<file path="src/rtl/pe_operand_feeder_if.sv">
// Upstream pair stream into the PE operand feeder: valid/ready handshake
// carrying one (weight, activation, last) pair per transfer.
interface pe_operand_feeder_if;
  logic       i_valid;
  logic       o_ready;
  logic [3:0] i_weight;
  logic [7:0] i_activation;
  logic       i_last;

  modport master (output i_valid, i_weight, i_activation, i_last, input o_ready);
  modport slave  (input i_valid, i_weight, i_activation, i_last, output o_ready);
endinterface

</file>
<file path="src/rtl/pe_operand_feeder.sv">
// Sparsity-skipping operand issue front end: buffers pairs, drops zero pairs,
// and brackets each vector with a clear pulse and a pipeline-aligned done pulse.
module pe_operand_feeder #(
  parameter int DEPTH     = 4,
  parameter int DRAIN_LAT = 2
) (
  input  logic                clk,
  input  logic                reset,
  pe_operand_feeder_if.slave  up,
  input  logic                i_stall,
  output logic [3:0]          o_weight,
  output logic [7:0]          o_activation,
  output logic                o_issue,
  output logic                o_clear,
  output logic                o_done,
  output logic [15:0]         o_issue_count,
  output logic [15:0]         o_skip_count
);

  localparam int AW = $clog2(DEPTH);
  localparam int CW = AW + 1;
  localparam int DW = $clog2(DRAIN_LAT + 2);

  typedef enum logic [1:0] {IDLE, RUN, DRAIN} state_t;

  typedef struct packed {
    logic       last;
    logic [3:0] weight;
    logic [7:0] activation;
  } entry_t;

  entry_t         mem [DEPTH];
  logic [AW-1:0]  wr_ptr, rd_ptr;
  logic [CW-1:0]  count_q, count_d;
  logic           ready_q, ready_d;
  state_t         state_q, state_d;
  logic [DW-1:0]  drain_q, drain_d;

  logic           push, pop, empty, head_zero;
  entry_t         head;
  logic           clear_d, done_d, issue_d;
  logic [3:0]     weight_d;
  logic [7:0]     act_d;
  logic [15:0]    issue_cnt_d, skip_cnt_d;

  assign up.o_ready = ready_q;

  // NOTE: every signal written here gets a default first, so no path can
  // leave it unassigned and infer a latch.
  always_comb begin
    push        = up.i_valid && ready_q;
    empty       = (count_q == '0);
    head        = mem[rd_ptr];
    head_zero   = (head.weight == '0) || (head.activation == '0);
    state_d     = state_q;
    drain_d     = drain_q;
    pop         = 1'b0;
    clear_d     = 1'b0;
    done_d      = 1'b0;
    issue_d     = 1'b0;
    weight_d    = '0;
    act_d       = '0;
    issue_cnt_d = o_issue_count;
    skip_cnt_d  = o_skip_count;

    case (state_q)
      IDLE: begin
        if (!empty) begin
          clear_d     = 1'b1;
          issue_cnt_d = '0;
          skip_cnt_d  = '0;
          state_d     = RUN;
        end
      end
      RUN: begin
        if (!empty && !i_stall) begin
          pop = 1'b1;
          if (!head_zero) begin
            issue_d  = 1'b1;
            weight_d = head.weight;
            act_d    = head.activation;
            if (o_issue_count != 16'hFFFF) issue_cnt_d = o_issue_count + 16'd1;
          end else if (o_skip_count != 16'hFFFF) begin
            skip_cnt_d = o_skip_count + 16'd1;
          end
          if (head.last) begin
            state_d = DRAIN;
            drain_d = DW'(DRAIN_LAT);
          end
        end
      end
      DRAIN: begin
        // Outputs stay 0/0 while the PE shifter and accumulator registers settle.
        if (drain_q == '0) begin
          done_d  = 1'b1;
          state_d = IDLE;
        end else begin
          drain_d = drain_q - 1'b1;
        end
      end
      default: state_d = IDLE;
    endcase

    case ({push, pop})
      2'b10:   count_d = count_q + 1'b1;
      2'b01:   count_d = count_q - 1'b1;
      default: count_d = count_q;
    endcase
    ready_d = (count_d != CW'(DEPTH));
  end

  // NOTE: the FIFO storage has no reset; the pointers and occupancy count
  // define which entries are meaningful, so stale contents are never read.
  always_ff @(posedge clk) begin
    if (push) mem[wr_ptr] <= '{last: up.i_last, weight: up.i_weight, activation: up.i_activation};
  end

  // NOTE: sequential state uses non-blocking assignments so every register
  // samples the pre-edge values computed above.
  always_ff @(posedge clk) begin
    if (reset) begin
      state_q       <= IDLE;
      drain_q       <= '0;
      wr_ptr        <= '0;
      rd_ptr        <= '0;
      count_q       <= '0;
      ready_q       <= 1'b1;
      o_weight      <= '0;
      o_activation  <= '0;
      o_issue       <= 1'b0;
      o_clear       <= 1'b0;
      o_done        <= 1'b0;
      o_issue_count <= '0;
      o_skip_count  <= '0;
    end else begin
      state_q       <= state_d;
      drain_q       <= drain_d;
      count_q       <= count_d;
      ready_q       <= ready_d;
      if (push) wr_ptr <= wr_ptr + 1'b1;
      if (pop)  rd_ptr <= rd_ptr + 1'b1;
      o_weight      <= weight_d;
      o_activation  <= act_d;
      o_issue       <= issue_d;
      o_clear       <= clear_d;
      o_done        <= done_d;
      o_issue_count <= issue_cnt_d;
      o_skip_count  <= skip_cnt_d;
    end
  end

endmodule

</file>
<file path="src/flat_wrapper.sv">
// flat-port wrapper written by rule: the top's interface ports become plain ports
module pe_operand_feeder_flat 
#(
  parameter int DEPTH     = 4,
  parameter int DRAIN_LAT = 2
)
  (clk, reset, i_stall, o_weight, o_activation, o_issue, o_clear, o_done, o_issue_count, o_skip_count, up_i_valid, up_i_weight, up_i_activation, up_i_last, up_o_ready);
  pe_operand_feeder_if up_i ();
  input  logic clk;
  input  logic reset;
  input  logic i_stall;
  output logic [3:0] o_weight;
  output logic [7:0] o_activation;
  output logic o_issue;
  output logic o_clear;
  output logic o_done;
  output logic [15:0] o_issue_count;
  output logic [15:0] o_skip_count;
  input wire logic [$bits(up_i.i_valid)-1:0] up_i_valid;
  input wire logic [$bits(up_i.i_weight)-1:0] up_i_weight;
  input wire logic [$bits(up_i.i_activation)-1:0] up_i_activation;
  input wire logic [$bits(up_i.i_last)-1:0] up_i_last;
  output wire logic [$bits(up_i.o_ready)-1:0] up_o_ready;
  assign up_i.i_valid = up_i_valid;
  assign up_i.i_weight = up_i_weight;
  assign up_i.i_activation = up_i_activation;
  assign up_i.i_last = up_i_last;
  assign up_o_ready = up_i.o_ready;
  pe_operand_feeder #(.DEPTH(DEPTH), .DRAIN_LAT(DRAIN_LAT)) u_core (.clk(clk), .reset(reset), .up(up_i), .i_stall(i_stall), .o_weight(o_weight), .o_activation(o_activation), .o_issue(o_issue), .o_clear(o_clear), .o_done(o_done), .o_issue_count(o_issue_count), .o_skip_count(o_skip_count));
endmodule
</file>
<file path="config.mk">
export PLATFORM = asap7
export DESIGN_NAME = pe_operand_feeder_flat
export DESIGN_NICKNAME = d
export VERILOG_FILES = /design/src/rtl/pe_operand_feeder_if.sv /design/src/rtl/pe_operand_feeder.sv /design/src/flat_wrapper.sv
export SDC_FILE = /design/constraint.sdc
export NUM_CORES = 1
export LEC_CHECK = 0
export BUFFER_PORTS_ARGS = -buffer_cell BUFx2_ASAP7_75t_R
export CORE_MARGIN = 3
export CORE_UTILIZATION = 29
export CORNER = TC
export DETAILED_ROUTE_END_ITERATION = 10
export HOLD_SLACK_MARGIN = 3.0
export SETUP_SLACK_MARGIN = 15.0
export SLEW_MARGIN = 15
export SYNTH_ARGS = -nofsm -noshare
export SYNTH_HDL_FRONTEND = slang
export SYNTH_SLANG_ARGS = --single-unit
</file>
<file path="constraint.sdc">
# times in ps, capacitances in fF
create_clock -name clk -period 470 [get_ports clk]
set_clock_uncertainty 10 [all_clocks]
set_input_delay 23.5 -clock clk [delete_from_list [all_inputs] [get_ports clk]]
set_output_delay 23.5 -clock clk [all_outputs]
set_load 5 [all_outputs]
</file>
; Word-level counts from Yosys, hierarchy flattened
; Memories as Yosys holds them, arrays and structs flattened. A register that Yosys moved wholly into a read port is not among the register bits.
; Cells that the tools add are included.
[word_totals]
ff_bits = 59
ram_bits = 52
input_bits = 17
out_inout_bits = 48
n_memories = 1
[op_classes]
n_addsub = 7
eq_ne = 16
n_mux = 26
bitwise_logic = 4
reduce_logical = 20
[mem_list]
columns = memory, words, width, rd, rd_clocked_by_memory_dff, write_ports, line_no
row1 = u_core.mem, 4, 13, 1, 1, 1, pe_operand_feeder.sv:32  ; entry_t mem [DEPTH];
[op_table]
columns = cell, n
row1 = 2-to-1 mux 16 bit, 7
row2 = one-hot mux 16 bit (2 select lines), 2
row3 = adder 16 x 1 -> 16 bit (second input constant), 2
row4 = != test 16 bit (second input constant), 2
row5 = 2-to-1 mux 2 bit, 7
row6 = != test 2 x 1 -> 1 bit (second input constant), 6
row7 = AND reduction 5 bit, 2
row8 = zero test 8 bit, 1
row9 = AND reduction 4 bit, 2
row10 = 2-to-1 mux 1 bit, 7
row11 = != test 2 bit (second input constant), 3
row12 = one-hot mux 2 bit (3 select lines), 1
row13 = one-hot mux 3 bit (2 select lines), 1
row14 = adder 2 x 1 -> 2 bit (second input constant), 2
row15 = == test 2 x 1 -> 1 bit (second input constant), 2
row16 = == test 2 bit (second input constant), 2
row17 = zero test 2 bit, 2
row18 = zero test 4 bit, 1
row19 = inverter 1 bit, 4
row20 = one-hot mux 2 bit (2 select lines), 1
row21 = nonzero test 2 bit, 2
row22 = OR reduction 2 bit, 2
row23 = OR reduction 4 bit, 1
row24 = adder 3 x 1 -> 3 bit (second input constant), 1
row25 = 8 further kinds, 10

; Longest topological paths before layout
; Gate-level depths: netlist of the first run.
[logic_depth]
word_depth = 8
depth_mapped = 11

; Least setup slack after synthesis of the first run
; No wires, ideal clock.
[synth_timing]
path_kind = reg2reg
start = reg with a tool-made name
end = reg u_core.o_skip_count[6]
setup_time_ps = 21.3
arrival_ps = 354.0
t_required_ps = 438.7
path_slack_ps = 84.7
stages_incl_launch_ff = 11
cell_sequence = DFFHQNx1 > INVx1 > BUFx2 > OA211x2 > OR4x1 > OR5x1 > AO21x1 > BUFx6f > BUFx12f > OR3x1 > AOI211x1
[synth_rtl]
columns = item, line_no
row1 = "end signal, assigned", pe_operand_feeder.sv:148  ; o_skip_count <= skip_cnt_d;
row2 = "end, declared", pe_operand_feeder.sv:17  ; output logic [15:0] o_skip_count

==> out/qor.csv, run 1 <==
metric;value;unit
run_status;complete, no violations;
synthTopCellsByArea;DFFHQNx1_ASAP7_75t_R 42%, NAND2x1_ASAP7_75t_R 8.0%, OA21x2_ASAP7_75t_R 7.0%, INVx1_ASAP7_75t_R 5.4%, OA211x2_ASAP7_75t_R 4.5%;
critPathMostFrequentCell;AO21x1_ASAP7_75t_R;
worst_pin_slew;245;ps
slew_headroom;23.4;%
clk_transition_reported_paths;15;ps
area.growth.synth_to_final;21.7;%
final.min_clock_period;435;ps
detail_route.drc_violations;0;
setup-tns-final;0;ps
die_height;22.4;µm
design_area;94.4;µm²
timing.critical_path.required;537;ps
number_of_buffers_created_by_cts;17;
place_congestion;0.513;
grt_setup_unrepaired;no;
num_rows;59;
yosysTopAreaCell;DFFHQNx1_ASAP7_75t_R;
worstSkewPairLatency;87;ps
tritoncts_num_sinks;113;
vdd_drop_max;4870;µV
die_width;22.4;µm
first_pass_iters;4;
min_delay_path_depth;5;
hold_end;u_core.mem[2][8];
synth_seq_cells;113;
synth_net_count;635;
placement.io_buffers;64;
fin_nets;748;
finalMaxSlewViolations;0;
crit_arrival;501;ps
maxClockFrequency;2300;MHz
cap_viol_max_count;0;
design.die.area;500;µm²
yosysTopAreaCellShare;42.5;%
min_path_type;input pin to register;
critical_path.reg2reg.endpoint;u_core.o_skip_count[12];
dr_total_vias;5535;
period_share;92.5;%
hold_path.startpoint;up_i_weight[0];
start_util;29.9;%
setup_viol;0;
layout_common_cells;124 x BUFx2_ASAP7_75t_R, 112 x DFFHQNx1_ASAP7_75t_R, 95 x INVx1_ASAP7_75t_R, 71 x NAND2x1_ASAP7_75t_R, 53 x OA21x2_ASAP7_75t_R;
timing.critical_path.to_type;register;
pwr_density_cell;12400;mW/mm²
fraction_of_layout_cells_with_a_size_suffix_above_1;37.6;%
cts-htree-levels;4;
critPathMaxFanout;52;
diodes_inserted;0;
clock_tree.root_cell;BUFx4_ASAP7_75t_R;
grt_pass1_vias;5095;
route.final.wire_length;1660;µm
gr_overflow_total;0;
wire_length_of_the_first_global_routing_pass;2600;µm
drt_first_iter_violations;137;
path_class;register to register;
detail_route.vias_per_cell;6.42;
r2r_cells;9;
cellLeakagePower;0.0841;µW
post_cts.resized_instances;0;
postPlaceCellArea;82.9;µm²
reg2reg_slack;35;ps
hold_violations;0;
most_frequent_standard_cell_in_the_layout_excluding_fill_and_tap_cells;BUFx2_ASAP7_75t_R;
wl_per_instance;1.93;µm
final_antenna_net_count;0;
synth.yosys.seq_area_share;42.5;%
cpMaxStageDelayCell;OR5x1_ASAP7_75t_R;
coreArea;260;µm²
post_synth_instance_area;77.6;µm²
cts_tree;built;
avgSynthCellArea;0.126;µm²
synthCells;618;
timing.critical_path.cells;BUFx6f -> NAND2x1 -> OA211x2 -> OR4x1 -> OR5x1 -> AO21x1 -> BUFx3 -> AO21x1 -> AO32x1;
grt_start_max_net_pins;53;
synthDistinctLibCells;30;
count_of_warnings_emitted_by_yosys;1;
detailed_place_hpwl;1180;µm
timing.critical_path.slowest_cell_delay;66;ps
crit_path_start_kind;register;
pin_count;65;
clk_path_buf_depth;2;
grtUsageTotal;4.00;%
==> flip-flops by register name, summed over array words and instances (netlist names), named ones only <==
register and count:
u_core.o_weight 4, u_core.o_done 1, u_core.state_q 2, u_core.count_q 3
u_core.o_clear 1, u_core.o_skip_count 16, u_core.o_issue 1, u_core.o_activation 8
u_core.up.o_ready 1, u_core.wr_ptr 2, u_core.rd_ptr 2, u_core.o_issue_count 16
u_core.drain_q 2, u_core.mem 52
==> through the flow <==
stage | hold WS [ps] | utilization, % | worst slack (ps) | total power, µW | instances
floorplan | 21.7 | - | 84.7 | 753 | 618
finish | 6.08 | 36.4 | 35.1 | 1170 | 862
global placement | 44.3 | 31.9 | 52.5 | 773 | 768
global route | 3.10 | 36.4 | 27.7 | 1210 | 862
detailed placement | 44.3 | 31.9 | 51.8 | 774 | 768
CTS | 5.79 | 36.2 | 46.4 | 1180 | 858
==> worst max-delay path: cells and delay by family (launching register included) <==
family                 cells  cell delay, ps
AO/OA/AOI/OAI              4             144
AND/OR/NAND/NOR            3             119
buffers and inverters      2              79
flip-flops                 1              56
==> per-layer routing <==
metal / routed length (µm) / vias up / track usage (%) / share of wire [%]
M7: 0 / - / 0 / 0
M6: 0 / 0 / 0 / 0
M5: 45 / 0 / 1.14 / 2.7
M4: 149 / 41 / 1.98 / 9.0
M3: 730 / 216 / 7.22 / 44
M2: 739 / 2967 / 9.21 / 44
M1: - / 2311 / - / -
==> area by class of cell <==
cell class                 instances  area [µm²]
clock buffer                      24        5.41
clock inverter                     8        1.46
fill                            1247         165
inverter                          95        4.16
multi-input combinational        371        37.0
sequential                       113        33.0
tap                              118        3.44
timing repair buffer             133        10.0
==> where the power goes <==
| group | switching [µW] | total, µW | internal, µW |
|---|---|---|---|
| combinational | 164 | 337 | 173 |
| clock | 139 | 392 | 253 |
| sequential | 49.5 | 442 | 393 |
==> cell usage after synthesis <==
| cell type | number |
|---|---|
| AND2x2_ASAP7_75t_R | 10 |
| AND3x1_ASAP7_75t_R | 20 |
| AND4x1_ASAP7_75t_R | 8 |
| AND5x1_ASAP7_75t_R | 1 |
| AO21x1_ASAP7_75t_R | 37 |
| AO221x1_ASAP7_75t_R | 2 |
| AO31x2_ASAP7_75t_R | 1 |
| AO32x1_ASAP7_75t_R | 18 |
| AOI211x1_ASAP7_75t_R | 3 |
| AOI21x1_ASAP7_75t_R | 12 |
| BUFx12f_ASAP7_75t_R | 2 |
| BUFx2_ASAP7_75t_R | 31 |
| BUFx3_ASAP7_75t_R | 3 |
| BUFx6f_ASAP7_75t_R | 3 |
| DFFHQNx1_ASAP7_75t_R | 113 |
| INVx1_ASAP7_75t_R | 95 |
| NAND2x1_ASAP7_75t_R | 71 |
| NAND3x1_ASAP7_75t_R | 1 |
| NOR2x1_ASAP7_75t_R | 28 |
| NOR3x1_ASAP7_75t_R | 1 |
| OA211x2_ASAP7_75t_R | 30 |
| OA21x2_ASAP7_75t_R | 53 |
| OAI21x1_ASAP7_75t_R | 8 |
| OAI22x1_ASAP7_75t_R | 3 |
| OR2x2_ASAP7_75t_R | 14 |
| OR3x1_ASAP7_75t_R | 24 |
| OR4x1_ASAP7_75t_R | 15 |
| OR5x1_ASAP7_75t_R | 5 |
| XNOR2x2_ASAP7_75t_R | 2 |
| XOR2x2_ASAP7_75t_R | 4 |
==> worst max path at each step <==
stage                     slack [ps]      from  cells past startpoint                 endpoint
after floorplan                   85  register                     10   u_core.o_skip_count[6]
after global placement            52  register                      9  u_core.o_skip_count[12]
after detailed placement          52  register                      9   u_core.o_skip_count[8]
after CTS                         46  register                      9  u_core.o_skip_count[12]
after global routing              28  register                      9  u_core.o_skip_count[12]
final                             35  register                      9  u_core.o_skip_count[12]
==> cell families (layout without fill, tap and decap cells) <==
group	Yosys count	in the layout	synth area share, %
AO/OA/AOI/OAI	167	167	23.3
XOR/XNOR	6	6	1.24
buffers and inverters	134	260	9.85
AND/OR/NAND/NOR	198	198	23.2
flip-flops	113	113	42.5
==> repair_timing <==
action | CTS | global route
hold buffers | 58 | 2
hold endpoints to repair | 67 | 2
setup buffers | 0 | 0
Power figures use the tool's default switching activity.
==> run 2, diff against run 1 <==
--- a/config.mk
+++ b/config.mk
@@ -5,6 +5,7 @@
 export SDC_FILE = /design/constraint.sdc
 export NUM_CORES = 1
 export LEC_CHECK = 0
+export ABC_AREA = 1
 export BUFFER_PORTS_ARGS = -buffer_cell BUFx2_ASAP7_75t_R
 export CORE_MARGIN = 3
 export CORE_UTILIZATION = 29
==> out/qor.csv, run 2 <==
metric;value;unit;change
pwr_density_cell;10600;mW/mm²;-15%
numPlacedInstances;905;;+18%
period_share;85.6;%;-7.0 points
registers.top_by_ff_count;u_core.mem;;
fin_nets;875;;+17%
start_util;29.6;%;-0.26 points
route.m3.wl;884;µm;+21%
route.final.wire_length;1910;µm;+15%
setup-tns-final;0;ps;unchanged
critPathMaxFanout;25;;-52%
wl_per_instance;1.90;µm;-1.3%
synthDistinctLibCells;31;;+3.3%
vdd_drop_max;3230;µV;-34%
yosysTopAreaCell;DFFHQNx1_ASAP7_75t_R;;
cellLeakagePower;0.0969;µW;+15%
finalMaxSlewViolations;0;;unchanged
crit_arrival;458;ps;-43 ps
design.die.area;581;µm²;+16%
min_delay_path_depth;5;;unchanged
path_class;register to register;;
dr_total_vias;6227;;+13%
cts_tree;built;;
yosys.cell_count.top_type;NOR2x1_ASAP7_75t_R;;
reg.largest.list;u_core.mem (52), u_core.o_issue_count (16), u_core.o_skip_count (16);;
place_congestion;0.527;;+2.7%
reg2reg_slack;68;ps;+33 ps
post_synth_instance_area;95.1;µm²;+23%
die_width;24.1;µm;+7.9%
cap_viol_max_count;0;;unchanged
cts-htree-levels;4;;unchanged
crit_path_start_kind;register;;
first_pass_iters;3;;-1
hold_end;u_core.rd_ptr[0];;
dr_wl_m4;154;µm;+3.4%
detail_route.vias_per_cell;6.21;;-3.3%
worstSkewPairLatency;85;ps;-2 ps
detailed_place_hpwl;1360;µm;+16%
synth_seq_cells;113;;unchanged
wl_m2;828;µm;+12%
cts.repair_timing.setup_buffer_count;0;;unchanged
detail_route.drc_violations;0;;unchanged
slew_headroom;23.1;%;-0.34 points
fin_cells;1003;;+16%
setup_viol;0;;unchanged
grt_start_max_net_pins;33;;-38%
maxClockFrequency;2490;MHz;+8.1%
number_of_buffers_created_by_cts;17;;unchanged
synth_ff_type;DFFHQNx1_ASAP7_75t_R;;
worst_pin_slew;246;ps;+1.09 ps
number_of_flip_flops_in_the_largest_register;52;;unchanged
die_height;24.1;µm;+7.9%
grtUsageTotal;4.05;%;+0.052 points
grt_setup_unrepaired;no;;
hold_violations;0;;unchanged
final.min_clock_period;402;ps;-32.7 ps
coreArea;321;µm²;+24%
clk_transition_reported_paths;15;ps;about the same
fraction_of_layout_cells_with_a_size_suffix_above_1;30.4;%;-7.2 points
pin_count;65;;unchanged
synthCells;732;;+18%
synth_net_count;749;;+18%
timing.critical_path.to_type;register;;
synth_async_sr_flop_share;0;%;unchanged
drt_first_iter_violations;81;;-41%
timing.critical_path.required;526;ps;-11 ps
count_of_warnings_emitted_by_yosys;1;;unchanged
synth.cells.most_frequent;148 x NOR2x1_ASAP7_75t_R, 113 x DFFHQNx1_ASAP7_75t_R, 64 x OAI21x1_ASAP7_75t_R, 63 x AO21x1_ASAP7_75t_R, 60 x INVx1_ASAP7_75t_R;;
wire_length_of_the_first_global_routing_pass;3020;µm;+16%
avgSynthCellArea;0.130;µm²;+3.5%
gr_overflow_total;0;;unchanged
grt_pass1_vias;5803;;+14%
area.growth.synth_to_final;17.3;%;
final.fill_count;1535;;+23%
run_status;complete, no violations;;
yosysTopAreaCellShare;34.6;%;-7.8 points
final_antenna_net_count;0;;unchanged
critical_path.reg2reg.endpoint;u_core.o_skip_count[6];;
min_path_type;input pin to register;;
hold_path.startpoint;i_stall;;
most_frequent_standard_cell_in_the_layout_excluding_fill_and_tap_cells;NOR2x1_ASAP7_75t_R;;
diodes_inserted;0;;unchanged
r2r_cells;12;;+3
clock_tree.root_cell;BUFx4_ASAP7_75t_R;;
synth.yosys.seq_area_share;34.6;%;-7.8 points
tritoncts_num_sinks;113;;unchanged
placement.io_buffers;64;;unchanged
synthTopCellsByArea;DFFHQNx1_ASAP7_75t_R 35%, NOR2x1_ASAP7_75t_R 14%, OAI21x1_ASAP7_75t_R 7.8%, NAND3x1_ASAP7_75t_R 6.2%, AOI21x1_ASAP7_75t_R 5.9%;;
clk_path_buf_depth;2;;unchanged
num_rows;66;;+12%
layout_common_cells;148 x NOR2x1_ASAP7_75t_R, 132 x BUFx2_ASAP7_75t_R, 113 x DFFHQNx1_ASAP7_75t_R, 64 x OAI21x1_ASAP7_75t_R, 63 x AO21x1_ASAP7_75t_R;;
-- run 2: cell count changes after synthesis, moves of 36 or more --
cell / before / now
AOI21x1_ASAP7_75t_R: 12 / 48
NAND2x1_ASAP7_75t_R: 71 / 29
OAI21x1_ASAP7_75t_R: 8 / 64
NOR2x1_ASAP7_75t_R: 28 / 148
NAND3x1_ASAP7_75t_R: 1 / 37
OA21x2_ASAP7_75t_R: 53 / 12
-- run 2: how the worst max path moves through the flow --
stage,endpoint,cells after the start
2_1_floorplan,u_core.o_skip_count[7],13
3_3_place_gp,u_core.o_skip_count[12],12
3_5_place_dp,u_core.o_skip_count[12],12
4_1_cts,u_core.o_skip_count[4],12
5_1_grt,u_core.o_skip_count[5],10
6_report,u_core.o_skip_count[6],12
-- run 2: stage by stage --
step	setup slack, ps	hold WS, ps	utilization (%)	cell area [µm²]	total power [µW]
global route	53.8	3.20	34.7	112	1220
global placement	78.3	43.7	31.4	101	793
finish	67.9	7.00	34.7	112	1180
CTS	71.6	3.22	34.7	111	1190
floorplan	137	21.7	-	95.1	767
detailed placement	76.0	43.8	31.4	101	793
-- run 2: report_power, final --
group	switching, µW	internal [µW]	leakage (µW)
Clock	135	246	0.00886
Combinational	233	139	0.0627
Sequential	51.5	376	0.0253
Total	420	761	0.0969
-- run 2: layout make-up --
cell class / count / area [µm²] / area share, %
multi-input cells: 506 / 54.2 / 48.5
clock buffers: 25 / 5.35 / 4.79
repair buffers: 145 / 10.9 / 9.77
well taps: 132 / 3.85 / 3.45
inverters: 75 / 3.73 / 3.34
flip-flops and latches: 113 / 33.0 / 29.5
clock inverters: 7 / 0.656 / 0.588
-- run 2: routing by layer --
metal  share of wire, %  vias to the layer above  track usage, %
M4                  8.1                       46            1.81
M1                    -                     2633               -
M2                   43                     3326            9.12
M3                   46                      222            7.74
M7                    0                        -               0
M6                    0                        0               0
M5                  2.3                        0            1.02
-- run 2: repair_timing --
item	4_1_cts	5_1_grt
hold buffers	64	2
setup endpoints to repair	0	0
endpoints found under the hold margin	70	2
gates resized for setup	0	0
-- run 2: cells by family after synthesis --
| kind of cell | count (synthesis) | synth area share [%] |
|---|---|---|
| buf+inv | 113 | 8.44 |
| xor+xnor | 9 | 1.52 |
| flops | 113 | 34.6 |
| compound gates | 200 | 22.8 |
| simple gates | 297 | 32.6 |
-- run 2: worst max-delay path, cell delays in order, from the launching register on --
cell	delay (ps)
DFFHQNx1_ASAP7_75t_R	81
BUFx3_ASAP7_75t_R	61
OAI21x1_ASAP7_75t_R	21
NOR2x1_ASAP7_75t_R	15
NOR2x1_ASAP7_75t_R	17
INVx1_ASAP7_75t_R	22
NAND2x1_ASAP7_75t_R	14
NOR2x1_ASAP7_75t_R	13
AOI21x1_ASAP7_75t_R	16
OAI21x1_ASAP7_75t_R	15
BUFx3_ASAP7_75t_R	49
NAND3x1_ASAP7_75t_R	18
AOI21x1_ASAP7_75t_R	16
==> run 3, diff against run 2 <==
==> constraint.sdc (replaced) <==
# times in ps, capacitances in fF
create_clock -name clk -period 470 [get_ports clk]
set_clock_uncertainty 10 [all_clocks]
set_input_delay 47 -clock clk [delete_from_list [all_inputs] [get_ports clk]]
set_output_delay 47 -clock clk [all_outputs]
set_load 5 [all_outputs]
==> out/qor.csv, run 3 (synthesis gave the netlist of run 2 again) <==
metric;value;unit;change
setup-tns-final;0;ps;unchanged
min_delay_path_depth;4;;-1
detail_route.vias_per_cell;6.39;;+2.8%
num_rows;66;;unchanged
timing.critical_path.cells;BUFx3 -> OAI21x1 -> NOR2x1 -> NOR2x1 -> INVx1 -> NAND2x1 -> NOR2x1 -> AOI21x1 -> OAI21x1 -> BUFx3 -> NAND3x1 -> AOI21x1;;
slew_headroom;45.5;%;+22 points
placement.io_buffers;64;;unchanged
critical_path.n_buffers_inverters;3;;unchanged
fraction_of_layout_cells_with_a_size_suffix_above_1;27.1;%;-3.3 points
setup_viol;0;;unchanged
grt_pass1_vias;5720;;-1.4%
crit_arrival;459;ps;about the same
grt_setup_unrepaired;no;;
dr_wl_m4;140;µm;-9.1%
pwr_density_cell;10500;mW/mm²;-0.50%
start_util;29.6;%;unchanged
gr_overflow_total;0;;unchanged
crit_path_start_kind;register;;
timing.critical_path.slowest_cell_delay;81;ps;about the same
numPlacedInstances;906;;+0.11%
final.fill_count;1559;;+1.6%
worstSkewPairLatency;85;ps;about the same
period_share;85.8;%;+0.26 points
place_congestion;0.528;;+0.19%
coreArea;321;µm²;unchanged
min_path_type;input pin to register;;
r2r_cells;12;;unchanged
multi_input_comb_area;54.2;µm²;unchanged
number_of_buffers_created_by_cts;17;;unchanged
first_pass_iters;4;;+1
number_of_flip_flops_in_the_largest_register;52;;unchanged
cap_viol_max_count;0;;unchanged
route.final.wire_length;1900;µm;-0.52%
path_class;register to register;;
grt_start_max_net_pins;33;;unchanged
drt_first_iter_violations;125;;+54%
grtUsageTotal;4.03;%;-0.022 points
die_width;24.1;µm;unchanged
die_height;24.1;µm;unchanged
hold_violations;0;;unchanged
finalMaxSlewViolations;0;;unchanged
tritoncts_num_sinks;113;;unchanged
reg.largest.list;u_core.mem (52), u_core.o_issue_count (16), u_core.o_skip_count (16);;
register_area;33.0;µm²;unchanged
cts_tree;built;;
cts.repair_timing.setup_buffer_count;0;;unchanged
area.growth.synth_to_final;13.9;%;
post_cts.resized_instances;0;;unchanged
critical_path.reg2reg.endpoint;u_core.o_skip_count[8];;
critical-path-top-delay-family;buffers and inverters;;
registers.top_by_ff_count;u_core.mem;;
design.die.area;581;µm²;unchanged
worst_pin_slew;175;ps;-71.6 ps
cpMaxStageDelayCell;DFFHQNx1_ASAP7_75t_R;;
route.m3.wl;887;µm;+0.34%
cts-htree-levels;4;;unchanged
clock_tree.root_cell;BUFx4_ASAP7_75t_R;;
maxClockFrequency;2480;MHz;-0.30%
diodes_inserted;0;;unchanged
worst_hold_slack;7.10;ps;+0.103 ps
timing.critical_path.required;526;ps;about the same
detailed_place_hpwl;1370;µm;+0.80%
most_frequent_standard_cell_in_the_layout_excluding_fill_and_tap_cells;NOR2x1_ASAP7_75t_R;;
hold_path.startpoint;up_i_valid;;
wl_per_instance;1.97;µm;+3.6%
detail_route.drc_violations;0;;unchanged
fin_cells;963;;-4.0%
clk_transition_reported_paths;14;ps;about the same
dr_total_vias;6149;;-1.3%
critPathMostFrequentCell;NOR2x1_ASAP7_75t_R;;
timing.critical_path.to_type;register;;
vdd_drop_max;2950;µV;-8.9%
hold_end;u_core.wr_ptr[0];;
wire_length_of_the_first_global_routing_pass;2980;µm;-1.2%
hold_buffers;27;;-58%
wl_m2;816;µm;-1.4%
run_status;complete, no violations;;
timing.critical_path.depth;12;;unchanged
final_antenna_net_count;0;;unchanged
layout_common_cells;148 x NOR2x1_ASAP7_75t_R, 113 x DFFHQNx1_ASAP7_75t_R, 93 x BUFx2_ASAP7_75t_R, 64 x OAI21x1_ASAP7_75t_R, 63 x AO21x1_ASAP7_75t_R;;
final.min_clock_period;403;ps;+1.21 ps
pin_count;65;;unchanged
critPathMaxFanout;25;;unchanged
fin_nets;837;;-4.3%
clk_path_buf_depth;2;;unchanged
cellLeakagePower;0.0937;µW;-3.3%
reg2reg_slack;67;ps;about the same
run 3: area by class of cell:
| class | count | area share [%] |
|---|---|---|
| clock buffer | 25 | 4.72 |
| sequential | 113 | 30.4 |
| timing repair buffer | 107 | 7.52 |
| multi-input combinational | 506 | 50.0 |
| inverter | 75 | 3.44 |
| clock inverter | 5 | 0.390 |
| tap | 132 | 3.55 |
run 3: worst max path at each step:
stage	startpoint	to	slack [ps]
2_1_floorplan	register	u_core.o_skip_count[7]	137
3_3_place_gp	register	u_core.o_skip_count[12]	77
3_5_place_dp	register	u_core.o_skip_count[12]	73
4_1_cts	register	u_core.o_skip_count[2]	69
5_1_grt	register	u_core.o_skip_count[14]	53
6_report	register	u_core.o_skip_count[8]	67
run 3: metrics by stage:
stage	area [µm²]	worst slack (ps)	power, µW	util, %
after floorplan	95.1	137	767	-
after global placement	101	76.9	793	31.4
after detailed placement	101	72.9	794	31.4
after CTS	108	69.2	1150	33.7
after global routing	108	52.9	1180	33.7
final	108	66.7	1140	33.7
run 3: worst register-to-register path, stage delays in order, from the launching register on:
cell and delay (ps):
DFFHQNx1_ASAP7_75t_R 81, BUFx3_ASAP7_75t_R 62, OAI21x1_ASAP7_75t_R 29, NOR2x1_ASAP7_75t_R 16, NOR2x1_ASAP7_75t_R 17, INVx1_ASAP7_75t_R 23
NAND2x1_ASAP7_75t_R 14, NOR2x1_ASAP7_75t_R 13, AOI21x1_ASAP7_75t_R 16, OAI21x1_ASAP7_75t_R 15, BUFx3_ASAP7_75t_R 47, NAND3x1_ASAP7_75t_R 27
AOI21x1_ASAP7_75t_R 16
run 3: per-layer routing:
metal / vias up / track usage, % / share of wire [%]
M3: 192 / 7.64 / 47
M6: 0 / 0 / 0
M5: 0 / 1.23 / 2.9
M2: 3353 / 8.93 / 43
M4: 49 / 1.82 / 7.4
M7: - / 0 / 0
M1: 2555 / - / -
run 3: power by group:
group | internal (µW) | switching (µW) | total (µW)
combinational | 127 | 230 | 357
clock | 230 | 126 | 356
sequential | 376 | 51.5 | 428
